<file path="src/rtl/rvv_wb_pkg.sv">
// Shared types and constants for the RVV asynchronous writeback arbiter.
//   WB_FIFO_DEPTH : entries per lane buffer (pointers are 1 bit wide)
//   WAIT_CNT_W    : width of the per-lane starvation wait counter
//   WbBeatT       : default {addr, data} beat for the standard 5/32 register file
//   wait_next()   : saturating wait-counter update shared by both lanes
package rvv_wb_pkg;

    localparam int unsigned WB_FIFO_DEPTH = 2;
    localparam int unsigned WAIT_CNT_W    = 8;
    localparam int unsigned WB_ADDR_W     = 5;
    localparam int unsigned WB_DATA_W     = 32;

    typedef struct packed {
        logic [WB_ADDR_W-1:0] addr;
        logic [WB_DATA_W-1:0] data;
    } WbBeatT;

    // Count cycles a buffered head is held off; any pop or an empty lane restarts it.
    function automatic logic [WAIT_CNT_W-1:0] wait_next(input logic [WAIT_CNT_W-1:0] cnt,
                                                        input logic                  blocked);
        if (!blocked) begin
            return '0;
        end
        return (cnt == {WAIT_CNT_W{1'b1}}) ? cnt : cnt + 1'b1;
    endfunction

endpackage

</file>
<file path="src/rtl/rvv_async_wb_arbiter_if.sv">
// Bus bundle between the RVV async writeback ports / scalar core and the arbiter.
//   master : RVV beat producer plus scalar core (drives beats and core wb valids)
//   slave  : the arbiter (returns ready, XRF/FRF write ports, sb clears, stall, idle)
interface rvv_async_wb_arbiter_if
    import rvv_wb_pkg::*;
#(
    parameter int unsigned REG_ADDR_W = WB_ADDR_W,
    parameter int unsigned REG_DATA_W = WB_DATA_W
);
    localparam int unsigned NUM_REGS = 2 ** REG_ADDR_W;

    logic                  async_rd_valid;
    logic [REG_ADDR_W-1:0] async_rd_addr;
    logic [REG_DATA_W-1:0] async_rd_data;
    logic                  async_rd_ready;
    logic                  async_frd_valid;
    logic [REG_ADDR_W-1:0] async_frd_addr;
    logic [REG_DATA_W-1:0] async_frd_data;
    logic                  async_frd_ready;
    logic                  core_xwb_valid;
    logic                  core_fwb_valid;
    logic                  xrf_wr_valid;
    logic [REG_ADDR_W-1:0] xrf_wr_addr;
    logic [REG_DATA_W-1:0] xrf_wr_data;
    logic                  frf_wr_valid;
    logic [REG_ADDR_W-1:0] frf_wr_addr;
    logic [REG_DATA_W-1:0] frf_wr_data;
    logic [NUM_REGS-1:0]   xrf_sb_clr;
    logic [NUM_REGS-1:0]   frf_sb_clr;
    logic                  core_wb_stall;
    logic                  wb_idle;

    modport master (
        output async_rd_valid, async_rd_addr, async_rd_data,
        output async_frd_valid, async_frd_addr, async_frd_data,
        output core_xwb_valid, core_fwb_valid,
        input  async_rd_ready, async_frd_ready,
        input  xrf_wr_valid, xrf_wr_addr, xrf_wr_data,
        input  frf_wr_valid, frf_wr_addr, frf_wr_data,
        input  xrf_sb_clr, frf_sb_clr, core_wb_stall, wb_idle
    );

    modport slave (
        input  async_rd_valid, async_rd_addr, async_rd_data,
        input  async_frd_valid, async_frd_addr, async_frd_data,
        input  core_xwb_valid, core_fwb_valid,
        output async_rd_ready, async_frd_ready,
        output xrf_wr_valid, xrf_wr_addr, xrf_wr_data,
        output frf_wr_valid, frf_wr_addr, frf_wr_data,
        output xrf_sb_clr, frf_sb_clr, core_wb_stall, wb_idle
    );

endinterface

</file>
<file path="src/rtl/rvv_wb_skid.sv">
// Two-entry in-order beat buffer for one writeback lane.
//   clk, rstn : clock, asynchronous active-low reset (control state only)
//   push      : write push_beat at the tail (caller guarantees ready)
//   pop       : drop the head (caller guarantees count > 0)
//   head      : current head entry, valid while count > 0
//   count     : occupancy 0..2
//   ready     : space available, derived from the registered count only
module rvv_wb_skid
    import rvv_wb_pkg::*;
#(
    parameter type BeatT = WbBeatT
) (
    input  logic       clk,
    input  logic       rstn,
    input  logic       push,
    input  BeatT       push_beat,
    input  logic       pop,
    output BeatT       head,
    output logic [1:0] count,
    output logic       ready
);
    localparam logic [1:0] FULL = 2'(WB_FIFO_DEPTH);

    BeatT       mem [WB_FIFO_DEPTH];
    logic       wr_ptr_q;
    logic       rd_ptr_q;
    logic [1:0] count_q;
    logic [1:0] count_d;

    always_comb begin
        count_d = count_q;
        unique case ({push, pop})
            2'b10:   count_d = count_q + 2'd1;
            2'b01:   count_d = count_q - 2'd1;
            default: count_d = count_q;
        endcase
    end

    always_ff @(posedge clk or negedge rstn) begin
        if (!rstn) begin
            count_q  <= '0;
            wr_ptr_q <= 1'b0;
            rd_ptr_q <= 1'b0;
        end else begin
            count_q <= count_d;
            if (push) wr_ptr_q <= ~wr_ptr_q;
            if (pop)  rd_ptr_q <= ~rd_ptr_q;
        end
    end

    // Storage contents are don't-care while empty, so no reset.
    always_ff @(posedge clk) begin
        if (push) mem[wr_ptr_q] <= push_beat;
    end

    assign head  = mem[rd_ptr_q];
    assign count = count_q;
    assign ready = (count_q != FULL);

endmodule

</file>
<file path="src/rtl/rvv_async_wb_arbiter.sv">
// Merges the RVV asynchronous integer/fp writeback streams into the scalar XRF/FRF
// write ports. The scalar pipeline always wins the port; buffered beats that wait
// too long raise core_wb_stall so the pipeline yields a slot.
//   clk, rstn : clock, asynchronous active-low reset
//   bus       : slave side of rvv_async_wb_arbiter_if (beats, core wb valids,
//               write ports, scoreboard clears, stall request, idle flag)
module rvv_async_wb_arbiter
    import rvv_wb_pkg::*;
#(
    parameter int unsigned REG_ADDR_W   = WB_ADDR_W,
    parameter int unsigned REG_DATA_W   = WB_DATA_W,
    parameter int unsigned STARVE_LIMIT = 8
) (
    input  logic                  clk,
    input  logic                  rstn,
    rvv_async_wb_arbiter_if.slave bus
);
    typedef struct packed {
        logic [REG_ADDR_W-1:0] addr;
        logic [REG_DATA_W-1:0] data;
    } LaneBeatT;

    // Stall is registered, so compare against LIMIT-1 to land exactly LIMIT cycles out.
    localparam logic [WAIT_CNT_W-1:0] STALL_THR = WAIT_CNT_W'(STARVE_LIMIT - 1);

    LaneBeatT              x_in, f_in, x_head, f_head;
    logic [1:0]            x_count, f_count;
    logic                  x_ready, f_ready;
    logic                  x_push, f_push, x_pop, f_pop;
    logic                  x_blocked, f_blocked;
    logic                  x_wr;
    logic [WAIT_CNT_W-1:0] x_wait_q, f_wait_q;
    logic                  stall_q, stall_d;

    assign x_in = '{addr: bus.async_rd_addr, data: bus.async_rd_data};
    assign f_in = '{addr: bus.async_frd_addr, data: bus.async_frd_data};

    assign x_push = bus.async_rd_valid && x_ready;
    assign f_push = bus.async_frd_valid && f_ready;
    assign x_pop  = (x_count != 2'd0) && !bus.core_xwb_valid;
    assign f_pop  = (f_count != 2'd0) && !bus.core_fwb_valid;

    assign x_blocked = (x_count != 2'd0) && !x_pop;
    assign f_blocked = (f_count != 2'd0) && !f_pop;

    rvv_wb_skid #(.BeatT(LaneBeatT)) u_x_skid (
        .clk       (clk),
        .rstn      (rstn),
        .push      (x_push),
        .push_beat (x_in),
        .pop       (x_pop),
        .head      (x_head),
        .count     (x_count),
        .ready     (x_ready)
    );

    rvv_wb_skid #(.BeatT(LaneBeatT)) u_f_skid (
        .clk       (clk),
        .rstn      (rstn),
        .push      (f_push),
        .push_beat (f_in),
        .pop       (f_pop),
        .head      (f_head),
        .count     (f_count),
        .ready     (f_ready)
    );

    // x0 is hardwired zero: its beats are popped and silently dropped.
    assign x_wr = x_pop && (x_head.addr != '0);

    always_comb begin
        bus.xrf_sb_clr = '0;
        bus.frf_sb_clr = '0;
        if (x_wr)  bus.xrf_sb_clr[x_head.addr] = 1'b1;
        if (f_pop) bus.frf_sb_clr[f_head.addr] = 1'b1;
    end

    assign bus.xrf_wr_valid = x_wr;
    assign bus.xrf_wr_addr  = x_head.addr;
    assign bus.xrf_wr_data  = x_head.data;
    assign bus.frf_wr_valid = f_pop;
    assign bus.frf_wr_addr  = f_head.addr;
    assign bus.frf_wr_data  = f_head.data;

    always_comb begin
        stall_d = (x_blocked && (x_wait_q >= STALL_THR)) ||
                  (f_blocked && (f_wait_q >= STALL_THR));
    end

    always_ff @(posedge clk or negedge rstn) begin
        if (!rstn) begin
            x_wait_q <= '0;
            f_wait_q <= '0;
            stall_q  <= 1'b0;
        end else begin
            x_wait_q <= wait_next(x_wait_q, x_blocked);
            f_wait_q <= wait_next(f_wait_q, f_blocked);
            stall_q  <= stall_d;
        end
    end

    assign bus.async_rd_ready  = x_ready;
    assign bus.async_frd_ready = f_ready;
    assign bus.core_wb_stall   = stall_q;
    assign bus.wb_idle         = (x_count == 2'd0) && (f_count == 2'd0);

endmodule

</file>
<file path="src/flat_wrapper.sv">
// flat-port wrapper written by rule: the top's interface ports become plain ports
module rvv_async_wb_arbiter_flat import rvv_wb_pkg::*;
#(
    parameter int unsigned REG_ADDR_W   = WB_ADDR_W,
    parameter int unsigned REG_DATA_W   = WB_DATA_W,
    parameter int unsigned STARVE_LIMIT = 8
)
  (clk, rstn, bus_async_rd_valid, bus_async_rd_addr, bus_async_rd_data, bus_async_frd_valid, bus_async_frd_addr, bus_async_frd_data, bus_core_xwb_valid, bus_core_fwb_valid, bus_async_rd_ready, bus_async_frd_ready, bus_xrf_wr_valid, bus_xrf_wr_addr, bus_xrf_wr_data, bus_frf_wr_valid, bus_frf_wr_addr, bus_frf_wr_data, bus_xrf_sb_clr, bus_frf_sb_clr, bus_core_wb_stall, bus_wb_idle);
  rvv_async_wb_arbiter_if #(.REG_ADDR_W(REG_ADDR_W), .REG_DATA_W(REG_DATA_W)) bus_i ();
  input  logic clk;
  input  logic rstn;
  input wire logic [$bits(bus_i.async_rd_valid)-1:0] bus_async_rd_valid;
  input wire logic [$bits(bus_i.async_rd_addr)-1:0] bus_async_rd_addr;
  input wire logic [$bits(bus_i.async_rd_data)-1:0] bus_async_rd_data;
  input wire logic [$bits(bus_i.async_frd_valid)-1:0] bus_async_frd_valid;
  input wire logic [$bits(bus_i.async_frd_addr)-1:0] bus_async_frd_addr;
  input wire logic [$bits(bus_i.async_frd_data)-1:0] bus_async_frd_data;
  input wire logic [$bits(bus_i.core_xwb_valid)-1:0] bus_core_xwb_valid;
  input wire logic [$bits(bus_i.core_fwb_valid)-1:0] bus_core_fwb_valid;
  output wire logic [$bits(bus_i.async_rd_ready)-1:0] bus_async_rd_ready;
  output wire logic [$bits(bus_i.async_frd_ready)-1:0] bus_async_frd_ready;
  output wire logic [$bits(bus_i.xrf_wr_valid)-1:0] bus_xrf_wr_valid;
  output wire logic [$bits(bus_i.xrf_wr_addr)-1:0] bus_xrf_wr_addr;
  output wire logic [$bits(bus_i.xrf_wr_data)-1:0] bus_xrf_wr_data;
  output wire logic [$bits(bus_i.frf_wr_valid)-1:0] bus_frf_wr_valid;
  output wire logic [$bits(bus_i.frf_wr_addr)-1:0] bus_frf_wr_addr;
  output wire logic [$bits(bus_i.frf_wr_data)-1:0] bus_frf_wr_data;
  output wire logic [$bits(bus_i.xrf_sb_clr)-1:0] bus_xrf_sb_clr;
  output wire logic [$bits(bus_i.frf_sb_clr)-1:0] bus_frf_sb_clr;
  output wire logic [$bits(bus_i.core_wb_stall)-1:0] bus_core_wb_stall;
  output wire logic [$bits(bus_i.wb_idle)-1:0] bus_wb_idle;
  assign bus_i.async_rd_valid = bus_async_rd_valid;
  assign bus_i.async_rd_addr = bus_async_rd_addr;
  assign bus_i.async_rd_data = bus_async_rd_data;
  assign bus_i.async_frd_valid = bus_async_frd_valid;
  assign bus_i.async_frd_addr = bus_async_frd_addr;
  assign bus_i.async_frd_data = bus_async_frd_data;
  assign bus_i.core_xwb_valid = bus_core_xwb_valid;
  assign bus_i.core_fwb_valid = bus_core_fwb_valid;
  assign bus_async_rd_ready = bus_i.async_rd_ready;
  assign bus_async_frd_ready = bus_i.async_frd_ready;
  assign bus_xrf_wr_valid = bus_i.xrf_wr_valid;
  assign bus_xrf_wr_addr = bus_i.xrf_wr_addr;
  assign bus_xrf_wr_data = bus_i.xrf_wr_data;
  assign bus_frf_wr_valid = bus_i.frf_wr_valid;
  assign bus_frf_wr_addr = bus_i.frf_wr_addr;
  assign bus_frf_wr_data = bus_i.frf_wr_data;
  assign bus_xrf_sb_clr = bus_i.xrf_sb_clr;
  assign bus_frf_sb_clr = bus_i.frf_sb_clr;
  assign bus_core_wb_stall = bus_i.core_wb_stall;
  assign bus_wb_idle = bus_i.wb_idle;
  rvv_async_wb_arbiter #(.REG_ADDR_W(REG_ADDR_W), .REG_DATA_W(REG_DATA_W), .STARVE_LIMIT(STARVE_LIMIT)) u_core (.clk(clk), .rstn(rstn), .bus(bus_i));
endmodule
</file>
<file path="config.mk">
export PLATFORM = ihp-sg13g2
export DESIGN_NAME = rvv_async_wb_arbiter_flat
export DESIGN_NICKNAME = d
export VERILOG_FILES = /design/src/rtl/rvv_wb_pkg.sv /design/src/rtl/rvv_async_wb_arbiter_if.sv /design/src/rtl/rvv_wb_skid.sv /design/src/rtl/rvv_async_wb_arbiter.sv /design/src/flat_wrapper.sv
export SDC_FILE = /design/constraint.sdc
export NUM_CORES = 1
export LEC_CHECK = 0
export BUFFER_PORTS_ARGS = -buffer_cell sg13g2_buf_1
export CAP_MARGIN = 30
export CORE_MARGIN = 20
export CORE_UTILIZATION = 54
export CTS_CLUSTER_SIZE = 8
export DETAILED_ROUTE_END_ITERATION = 12
export PLACE_DENSITY = 0.87
export RECOVER_POWER = 50
export REMOVE_ABC_BUFFERS = 1
export SLEW_MARGIN = 20
export SYNTH_ARGS = -nofsm -noshare
export SYNTH_HDL_FRONTEND = slang
export SYNTH_SLANG_ARGS = --single-unit
</file>
<file path="constraint.sdc">
create_clock -name clk -period 1.3 [get_ports clk]
set_input_delay 0.26 -clock clk [delete_from_list [all_inputs] [get_ports clk]]
set_output_delay 0.26 -clock clk [all_outputs]
set_load 0.05 [all_outputs]
</file>
==> results.cfg, run 1 <==
[route]
wl_um = 45700
post_drt_wl_per_cell_um = 37.7
drc = 0
antenna_left = 0
wl_metal4_um = 3850
viasPerCell = 6.34
vias = 7676
first_pass_iters = 5
drt_iter0_drc = 696
metal2_length_um = 25000
metal3_length_um = 16800

[sta]
relSlewSlack_pct = 83.6
finalSetupTns_ns = -42.42
setup_ws_ns = -0.478
clock-skew-final_ns = 0.0139
hold_violations = 0
drv_fanout = 1
worst_pin_slew_ns = 0.411
fin_crit_sh_pct = 137
period_needed_ns = 1.78
whs_ns = 0.0899
clock.fmax_ghz = 0.562
setup_viol = 220
rsz0062_at_grt = yes
timing.final.max_slew_violations = 0

[cells_and_area]
syn2layout_area_growth_pct = 54.7
antenna-diode-count = 0
final_area_um2 = 23700
most-common-layout-cells = mux2_1, buf_8, dfrbpq_1, tiehi, buf_1
num-fill-cells = 677
nets = 1280
layout_commonest_cell = mux2_1
drive_above_1_share_pct = 31.0
area.sequential_um2 = 8480
multiInputGateArea_um2 = 6470

[floorplan]
core_um2 = 27300
dieArea_um2 = 43500
taps = 0
dieHeight_um = 209
rows = 43
fp.dieW_um = 209
io_pins = 224
start_util_pct = 56.2

[run_status]
violations = fanout limit, setup timing
status = complete, but fails checks

[place]
place.gp.congestion = 0.533
post-place-ws_ns = -0.0731
placed_area_um2 = 19800
place_hpwl_um = 25600
io_buffers = 222

[power]
power_density_nw_per_um2 = 1430
ir_drop_mv = 27.1
p_leak_uw = 0.538

[synthesis]
synth_cells = 692
synth_cell_types = 33
synth-seq-cells = 173
netlist_area_um2 = 15300
ys_seq_area_share_pct = 55.3
syn_area_per_cell_um2 = 22.2
ys.flop_type = dfrbpq_1
yosys_warnings = 1

[worst_setup_path]
ff2ff_setup_slack_ns = -0.23
worstPathMaxFanout = 5
path_class = reg -> out
reg2reg_depth = 6
endpoint_kind = output pin
critPathCapture = bus_xrf_sb_clr[7]
worstPathArrival_ns = 1.52
crit_required_ns = 1.04
setup.worst_path.start = u_core.u_x_skid.rd_ptr_q$_DFFE_PN0P_
r2r_end = u_core.u_x_skid.mem[0][1]$_DFFE_PP_
critPathLaunchType = flip-flop
rr_startpoint = u_core.u_x_skid.count[0]$_DFFE_PN0P_

[hold_path]
hold_path.class = in -> reg
min_path_cells = 2

[cts]
clkLatencyLatePin_ns = 0.38
numCtsBuffers = 49
root_buffer = buf_8
clkTransAtPathRegs_ns = 0.03
cts_tree = built
cts.sinks = 173
cts_hold_buf = 0
htree_levels = 5
clk_path_buf_depth = 3

[global_route]
grt_overflow = 0
grt_use_total_pct = 12.3
grt_max_degree = 17
grt_pass1_vias = 7483
antenna_found_initial = 0
grt_pass1_wl_um = 59500

[run]
max_cap_violations = 0
Yosys cell counts, types with 11 or more instances:
master | instances | area, um^2
buf_8 | 16 | 377
nor2_1 | 82 | 595
buf_1 | 11 | 79.8
nand2_1 | 23 | 167
mux2_1 | 216 | 3920
nor3_1 | 14 | 127
buf_2 | 11 | 99.8
dfrbpq_1 | 173 | 8480
a21oi_1 | 22 | 200
o21ai_1 | 15 | 136
inv_1 | 14 | 76.2
stage by stage:
| step | total power, uW | std cells | util [%] |
|---|---|---|---|
| 3_5_place_dp | 23700 | 1094 | 72.5 |
| 3_3_place_gp | 23300 | 1093 | 72.5 |
| 5_1_grt | 34900 | 1211 | 86.9 |
| 6_report | 33900 | 1211 | 86.9 |
| 4_1_cts | 31800 | 1192 | 84.3 |
| 2_1_floorplan | 19100 | 794 | - |
worst min-delay path by stage:
stage	to	start
finish	u_core.u_x_skid.mem[0][0]$_DFFE_PP_	bus_async_rd_data[0]
global route	u_core.u_x_skid.mem[1][0]$_DFFE_PP_	bus_async_rd_data[0]
CTS	u_core.u_f_skid.mem[1][13]$_DFFE_PP_	bus_async_frd_data[13]
detailed placement	u_core.u_f_skid.wr_ptr_q$_DFFE_PN0P_	u_core.u_f_skid.wr_ptr_q$_DFFE_PN0P_
global placement	u_core.u_x_skid.wr_ptr_q$_DFFE_PN0P_	u_core.u_x_skid.wr_ptr_q$_DFFE_PN0P_
floorplan	u_core.u_f_skid.wr_ptr_q$_DFFE_PN0P_	u_core.u_f_skid.wr_ptr_q$_DFFE_PN0P_
flip-flops by register name, summed over array words and instances, names as in the netlist:
signal                    count
u_core.u_f_skid.mem          74
u_core.u_x_skid.mem          74
u_core.f_wait_q               8
u_core.x_wait_q               8
u_core.u_f_skid.count         2
u_core.u_x_skid.count         2
u_core.bus.core_wb_stall      1
u_core.u_f_skid.rd_ptr_q      1
u_core.u_f_skid.wr_ptr_q      1
u_core.u_x_skid.rd_ptr_q      1
u_core.u_x_skid.wr_ptr_q      1
worst max-delay path, cell delays in order (launching register included):
cell      delay (ns)
dfrbpq_2        0.22
buf_8           0.09
buf_1           0.07
mux2_2          0.23
inv_4           0.05
nand3_1         0.14
buf_2           0.15
nor2_2          0.10
buf_8           0.11
power by group:
part / internal (uW) / total, uW / switching (uW)
sequential: 10600 / 11800 / 1250
clock: 3680 / 5570 / 1890
combinational: 8670 / 16500 / 7850
cell families (layout without fill, tap and decap cells):
kind of cell | Yosys count | count (layout) | share of synthesized area [%]
muxes | 218 | 218 | 25.8
and+or+nand+nor | 187 | 187 | 10.6
DFF | 173 | 173 | 55.3
buffers and inverters | 59 | 431 | 4.79
AOI/OAI and AO/OA | 48 | 48 | 3.00
xor gates and xnor gates | 5 | 5 | 0.473
other | 2 | 149 | 0.0947
metal layers:
metal / GRT usage (%) / share of wire (%) / up-vias
Metal1: - / - / 3441
Metal2: 34.0 / 55 / 3725
Metal3: 16.5 / 37 / 492
Metal4: 0.917 / 8.4 / 18
Metal5: 0 / 0.077 / -
final cells by class:
class	count	share of cell area, %
clock buffers	49	6.34
flip-flops and latches	173	35.7
clock inverters	13	0.298
tie cells	149	4.56
repair buffers	355	25.5
multi-input cells	458	27.3
inverters	14	0.344
what timing repair did:
item | 4_1_cts | 5_1_grt
setup buffers | 37 | 35
pin swaps | 49 | 36
hold endpoints to repair | 0 | 0
endpoints found under the setup margin | 148 | 150
gates resized for setup | 230 | 95
No activity file was read; power rests on OpenSTA's default activity.
==> run 2, diff against run 1 <==
- CORE_UTILIZATION: 54 -> 55
- CTS_BUF_LIST: not set -> sg13g2_buf_8
- PLACE_DENSITY: 0.87 -> 0.88
==> run 2 against run 1 <==
The run still ends with fanout limit, setup timing unresolved; sequential power about the same; routed wire length decreased by 7.8%; worst hold slack improved by 0.067 ns; maximum frequency increased by 10%; setup slack improved by 0.17 ns; largest power group unchanged; first-iteration DRC count decreased by 20%; total power decreased by 6.5%; highest routed layer unchanged; via count decreased by 3.8%; die area decreased by 1.5%; count of clock-buffer cells in the layout unchanged.
==> results.cfg, run 2 (synthesis results as in run 1) <==
[run_status]
status = complete, but fails checks
violations = fanout limit, setup timing

[worst_setup_path]
setup.worst_path.start = u_core.u_x_skid.rd_ptr_q$_DFFE_PN0P_
r2r_end = u_core.u_x_skid.mem[1][20]$_DFFE_PP_
worstPathMaxFanout = 6
rr_startpoint = u_core.u_x_skid.count[1]$_DFFE_PN0P_
crit_buf_inv = 2
crit_slowest_cell = dfrbpq_2
ff2ff_setup_slack_ns = 0.03
endpoint_kind = output pin
path_class = reg -> out
path_delay_family = simple AND/OR/NAND/NOR gates
crit_chain = buf_1 -> mux2_2 -> nor3_2 -> nand2_2 -> nor2_2 -> buf_8
worstPathArrival_ns = 1.35
crit_required_ns = 1.04
critPathLaunchType = flip-flop
reg2reg_depth = 5
critPathCapture = bus_xrf_sb_clr[3]
crit_cells = 6
slowest_delay_ns = 0.24

[sta]
fin_crit_sh_pct = 124
setup_ws_ns = -0.313
drv_fanout = 1
timing.final.max_slew_violations = 0
setup_viol = 134
rsz0062_at_grt = yes
clock-skew-final_ns = 0.00730
hold_violations = 0
clock.fmax_ghz = 0.620
worst_pin_slew_ns = 0.458
relSlewSlack_pct = 81.7
period_needed_ns = 1.61
whs_ns = 0.157

[power]
power_density_nw_per_um2 = 1390
power_uw = 31700
p_leak_uw = 0.548
ir_drop_mv = 14.0

[global_route]
grt_max_degree = 17
grt_use_total_pct = 11.7
antenna_found_initial = 0
grt_pass1_wl_um = 56400
grt_pass1_vias = 7193
grt_overflow = 0

[floorplan]
rows = 43
dieArea_um2 = 42800
core_um2 = 27100
taps = 0
io_pins = 224
fp.dieW_um = 207
dieHeight_um = 207
start_util_pct = 56.6

[hold_path]
hold_path.class = in -> reg

[cells_and_area]
drive_above_1_share_pct = 30.8
utilization_pct = 84.3
antenna-diode-count = 0
final_area_um2 = 22800
layout_commonest_cell = mux2_1
fin_cells = 1198
nets = 1267
most-common-layout-cells = mux2_1, buf_8, dfrbpq_1, tiehi, buf_1
syn2layout_area_growth_pct = 48.8
reg_top3 = u_core.u_f_skid.mem: 74 flops, u_core.u_x_skid.mem: 74 flops

[route]
vias = 7388
wl_um = 42100
viasPerCell = 6.17
post_drt_wl_per_cell_um = 35.2
antenna_left = 0
first_pass_iters = 4
drc = 0
drt_iter0_drc = 560

[place]
place.gp.congestion = 0.531
dp.cells = 1095
io_buffers = 222
placed_area_um2 = 19700
place_hpwl_um = 26100

[cts]
cts.sinks = 173
clkLatencyLatePin_ns = 0.30
htree_levels = 5
cts_hold_buf = 0
clk_path_buf_depth = 3
numCtsBuffers = 49
cts_tree = built
root_buffer = buf_8
clkTransAtPathRegs_ns = 0.03

[run]
max_cap_violations = 0
-- run 2: cell count changes in the layout (fill, tap and decap cells not counted), moves of 2 or more --
cell and delta:
buf_16 -26, buf_2 +9, buf_8 +9, buf_1 -8
buf_4 +4, nand2_1 -2, nand2_2 +2
-- run 2: layer usage --
| metal | up-vias | GRT usage (%) | routed length (um) |
|---|---|---|---|
| Metal1 | 3404 | - | - |
| Metal2 | 3588 | 33.6 | 24500 |
| Metal3 | 394 | 15.0 | 14800 |
| Metal4 | 2 | 0.607 | 2820 |
| Metal5 | - | 0 | 3 |
-- run 2: worst min path at each step --
stage / cells past startpoint / slack (ns) / startpoint / end
after floorplan: 1 / 0.28 / u_core.u_f_skid.wr_ptr_q$_DFFE_PN0P_ / u_core.u_f_skid.wr_ptr_q$_DFFE_PN0P_
after global placement: 1 / 0.29 / u_core.u_x_skid.wr_ptr_q$_DFFE_PN0P_ / u_core.u_x_skid.wr_ptr_q$_DFFE_PN0P_
after detailed placement: 1 / 0.30 / u_core.u_x_skid.wr_ptr_q$_DFFE_PN0P_ / u_core.u_x_skid.wr_ptr_q$_DFFE_PN0P_
after CTS: 2 / 0.14 / bus_async_rd_data[21] / u_core.u_x_skid.mem[0][21]$_DFFE_PP_
after global routing: 2 / 0.11 / bus_async_rd_data[12] / u_core.u_x_skid.mem[0][12]$_DFFE_PP_
final: 2 / 0.16 / bus_async_rd_data[21] / u_core.u_x_skid.mem[0][21]$_DFFE_PP_
-- run 2: area by class of cell --
type | count | area (um^2)
clock buffer | 49 | 1160
clock inverter | 13 | 70.8
fill | 759 | 4250
inverter | 14 | 81.6
multi-input combinational | 458 | 6460
sequential | 173 | 8480
tie | 149 | 1080
timing repair buffer | 342 | 5490
-- run 2: power by group --
part / internal, uW / switching (uW)
Sequential: 10600 / 1210
Clock: 2790 / 1660
Combinational: 7960 / 7510
-- run 2: repair_timing --
| action | CTS | global route |
|---|---|---|
| gates resized for setup | 225 | 53 |
| endpoints found under the setup margin | 137 | 136 |
| pin swaps | 37 | 29 |
| endpoints found under the hold margin | 0 | 0 |
| cloned | 0 | 0 |
| setup buffers | 24 | 23 |
-- run 2: stage by stage --
| stage | setup slack [ns] | setup TNS [ns] |
|---|---|---|
| 2_1_floorplan | -1.02 | -132.93 |
| 3_3_place_gp | 0.0514 | 0 |
| 3_5_place_dp | -0.00322 | -0.00322 |
| 4_1_cts | -0.215 | -17.16 |
| 5_1_grt | -0.378 | -32.71 |
| 6_report | -0.313 | -24.17 |
==> run 3, diff against run 2 <==
- ABC_AREA: not set -> 1
==> run 3 against run 2 <==
The run still ends with fanout limit, setup timing unresolved; sequential share of layout area is 0.55 points lower; routed wire length increased by 15%; flip-flop and latch count unchanged; register-to-register slack got worse by 0.13 ns; synthesized cell count up 33%; clock skew rose by 0.0041 ns; count of clock-buffer cells in the layout is the same; clock power rose by 2%; first-iteration DRC count rose by 49%; combinational power barely moved; die area fell by 1.1%; largest cell class unchanged; largest power group unchanged.
==> results.cfg, run 3 <==
[worst_setup_path]
crit_buf_inv = 3
endpoint_kind = output pin
crit_chain = o21ai_1 -> buf_2 -> nand3_1 -> buf_4 -> nor2_2 -> buf_8
crit_required_ns = 1.04
path_delay_family = buffers and inverters
slowest_delay_ns = 0.23
setup.worst_path.start = u_core.u_x_skid.rd_ptr_q$_DFFE_PN0P_
worstPathArrival_ns = 1.47
crit_slowest_cell = dfrbpq_2
rr_startpoint = u_core.u_x_skid.count[0]$_DFFE_PN0P_
worstPathMaxFanout = 5
critPathLaunchType = flip-flop
path_class = reg -> out

[floorplan]
io_pins = 224
fp.dieW_um = 206
dieHeight_um = 206
rows = 43
taps = 0
start_util_pct = 56.2
dieArea_um2 = 42400
core_um2 = 26900

[sta]
rsz0062_at_grt = yes
fin_crit_sh_pct = 133
setup_viol = 185
timing.final.max_slew_violations = 0
setup_ws_ns = -0.426
clock.fmax_ghz = 0.579
relSlewSlack_pct = 86.1
hold_violations = 0
worst_pin_slew_ns = 0.349
clock-skew-final_ns = 0.0114
drv_fanout = 1
period_needed_ns = 1.73

[hold_path]
hold_path.class = in -> reg
hp-start = bus_async_rd_data[20]

[cts]
numCtsBuffers = 49
cts_tree = built
clkLatencyLatePin_ns = 0.32
clk_path_buf_depth = 3
cts.sinks = 173
clkTransAtPathRegs_ns = 0.03
htree_levels = 5
root_buffer = buf_8

[synthesis]
synth_comb_area_leader = simple AND/OR/NAND/NOR gates
synth-seq-cells = 173
synth_most_common_cell = nand2_1
synth_cells = 917
synth_top_area_share_pct = 56.0
ys.flop_type = dfrbpq_1
netlist_area_um2 = 15100
synth_cell_types = 27
ys_top_cells_by_count = nand2_1, dfrbpq_1, o21ai_1
ys_seq_area_share_pct = 56.0
synth_top_area_cell = dfrbpq_1
post_synth_and_or_nand_nor_area_fraction_pct = 17.3
synth_xor_area_share_pct = 0.767
synth_mux_area_share_pct = 7.91
yosys_warnings = 1
synth.area.top_cells = dfrbpq_1, o21ai_1, nand2_1, mux2_1, nor2_1
synth_compound_area_share_pct = 10.2
syn_area_per_cell_um2 = 16.5

[global_route]
grt_overflow = 0
antenna_found_initial = 0
grt_max_degree = 17
grt_pass1_wl_um = 63300
metal3_usage_pct = 16.8
grt.busiest_layer = Metal2
grt_pass1_vias = 8288
metal4_usage_pct = 1.36
grt_use_total_pct = 13.3
metal2_usage_pct = 37.7

[place]
place.gp.congestion = 0.567
place_hpwl_um = 27600
post-place-ws_ns = -0.110
io_buffers = 222

[cells_and_area]
antenna-diode-count = 0
reg_top3 = u_core.u_f_skid.mem: 74 flops, u_core.u_x_skid.mem: 74 flops
utilization_pct = 86.1
most-common-layout-cells = nand2_1, buf_8, dfrbpq_1, buf_1, o21ai_1
drive_above_1_share_pct = 27.4
layout_commonest_cell = nand2_1
num-fill-cells = 756
nets = 1543
syn2layout_area_growth_pct = 53.1

[power]
ir_drop_mv = 11.4
power_uw = 31400
p_leak_uw = 0.517
power_density_nw_per_um2 = 1350

[run_status]
violations = fanout limit, setup timing
status = complete, but fails checks

[route]
vias = 9100
drt_iter0_drc = 837
wl_um = 48500
drc = 0
antenna_left = 0
post_drt_wl_per_cell_um = 32.9
viasPerCell = 6.17
first_pass_iters = 5

[run]
max_cap_violations = 0
-- run 3: routing by layer --
layer | wire length [um] | up-vias
Metal5 | 49 | -
Metal4 | 6060 | 15
Metal3 | 16600 | 682
Metal2 | 25800 | 4380
Metal1 | - | 4023
-- run 3: tightest hold or removal path, stage by stage --
cell,delay [ns]
buf_1,0.05
inv_1,0.04
o21ai_1,0.06
-- run 3: final timing paths --
check | end | slack [ns] | depth (start not counted)
max reg2reg | u_core.u_x_skid.mem[0][33]$_DFFE_PP_ | -0.10 | 9
min reg2reg | u_core.u_x_skid.mem[0][26]$_DFFE_PP_ | 0.29 | 2
min in group asynchronous | u_core.u_f_skid.wr_ptr_q$_DFFE_PN0P_ | 0.31 | 1
max in group asynchronous | u_core.x_wait_q[0]$_DFFE_PN0P_ | 0.68 | 2
min | u_core.u_x_skid.mem[1][20]$_DFFE_PP_ | 0.14 | 3
max | bus_xrf_sb_clr[31] | -0.43 | 6
-- run 3: cell families (layout without fill, tap and decap cells) --
kind of cell / Yosys count / after routing
multiplexers: 66 / 66
other: 2 / 149
AO/OA/AOI/OAI: 170 / 170
AND/OR/NAND/NOR: 338 / 338
buffers and inverters: 160 / 570
XOR/XNOR: 8 / 8
flip-flops: 173 / 173
-- run 3: layout make-up --
cell class / instances / area, um^2 / share of cell area (%)
multi-input combinational: 582 / 5800 / 25.0
clock inverter: 13 / 70.8 / 0.305
clock buffer: 49 / 1160 / 4.99
inverter: 111 / 664 / 2.87
sequential: 173 / 8480 / 36.6
tie: 149 / 1080 / 4.67
timing repair buffer: 397 / 5910 / 25.5
-- run 3: power breakdown --
part	internal (uW)	switching (uW)	total [uW]
combinational	7030	8380	15400
clock	2790	1740	4540
sequential	10400	1010	11400
total	20200	11100	31400
-- run 3: timing repair --
action                                  in CTS  in global routing
pin swaps                                   60                 49
setup buffers                               56                 38
hold buffers                                 0                  0
resized for setup                          201                112
hold endpoints to repair                     0                  0
endpoints found under the setup margin     138                179
-- run 3: per-stage QoR --
step,cells,instance area [um^2],hold slack [ns],setup TNS (ns)
6_report,1474,23200,0.136,-34.67
5_1_grt,1474,23200,0.113,-51.89
4_1_cts,1450,22400,0.115,-19.93
3_5_place_dp,1338,19800,0.281,-2.71
3_3_place_gp,1338,19800,0.276,-0.0685
2_1_floorplan,1015,15600,0.266,-126.83
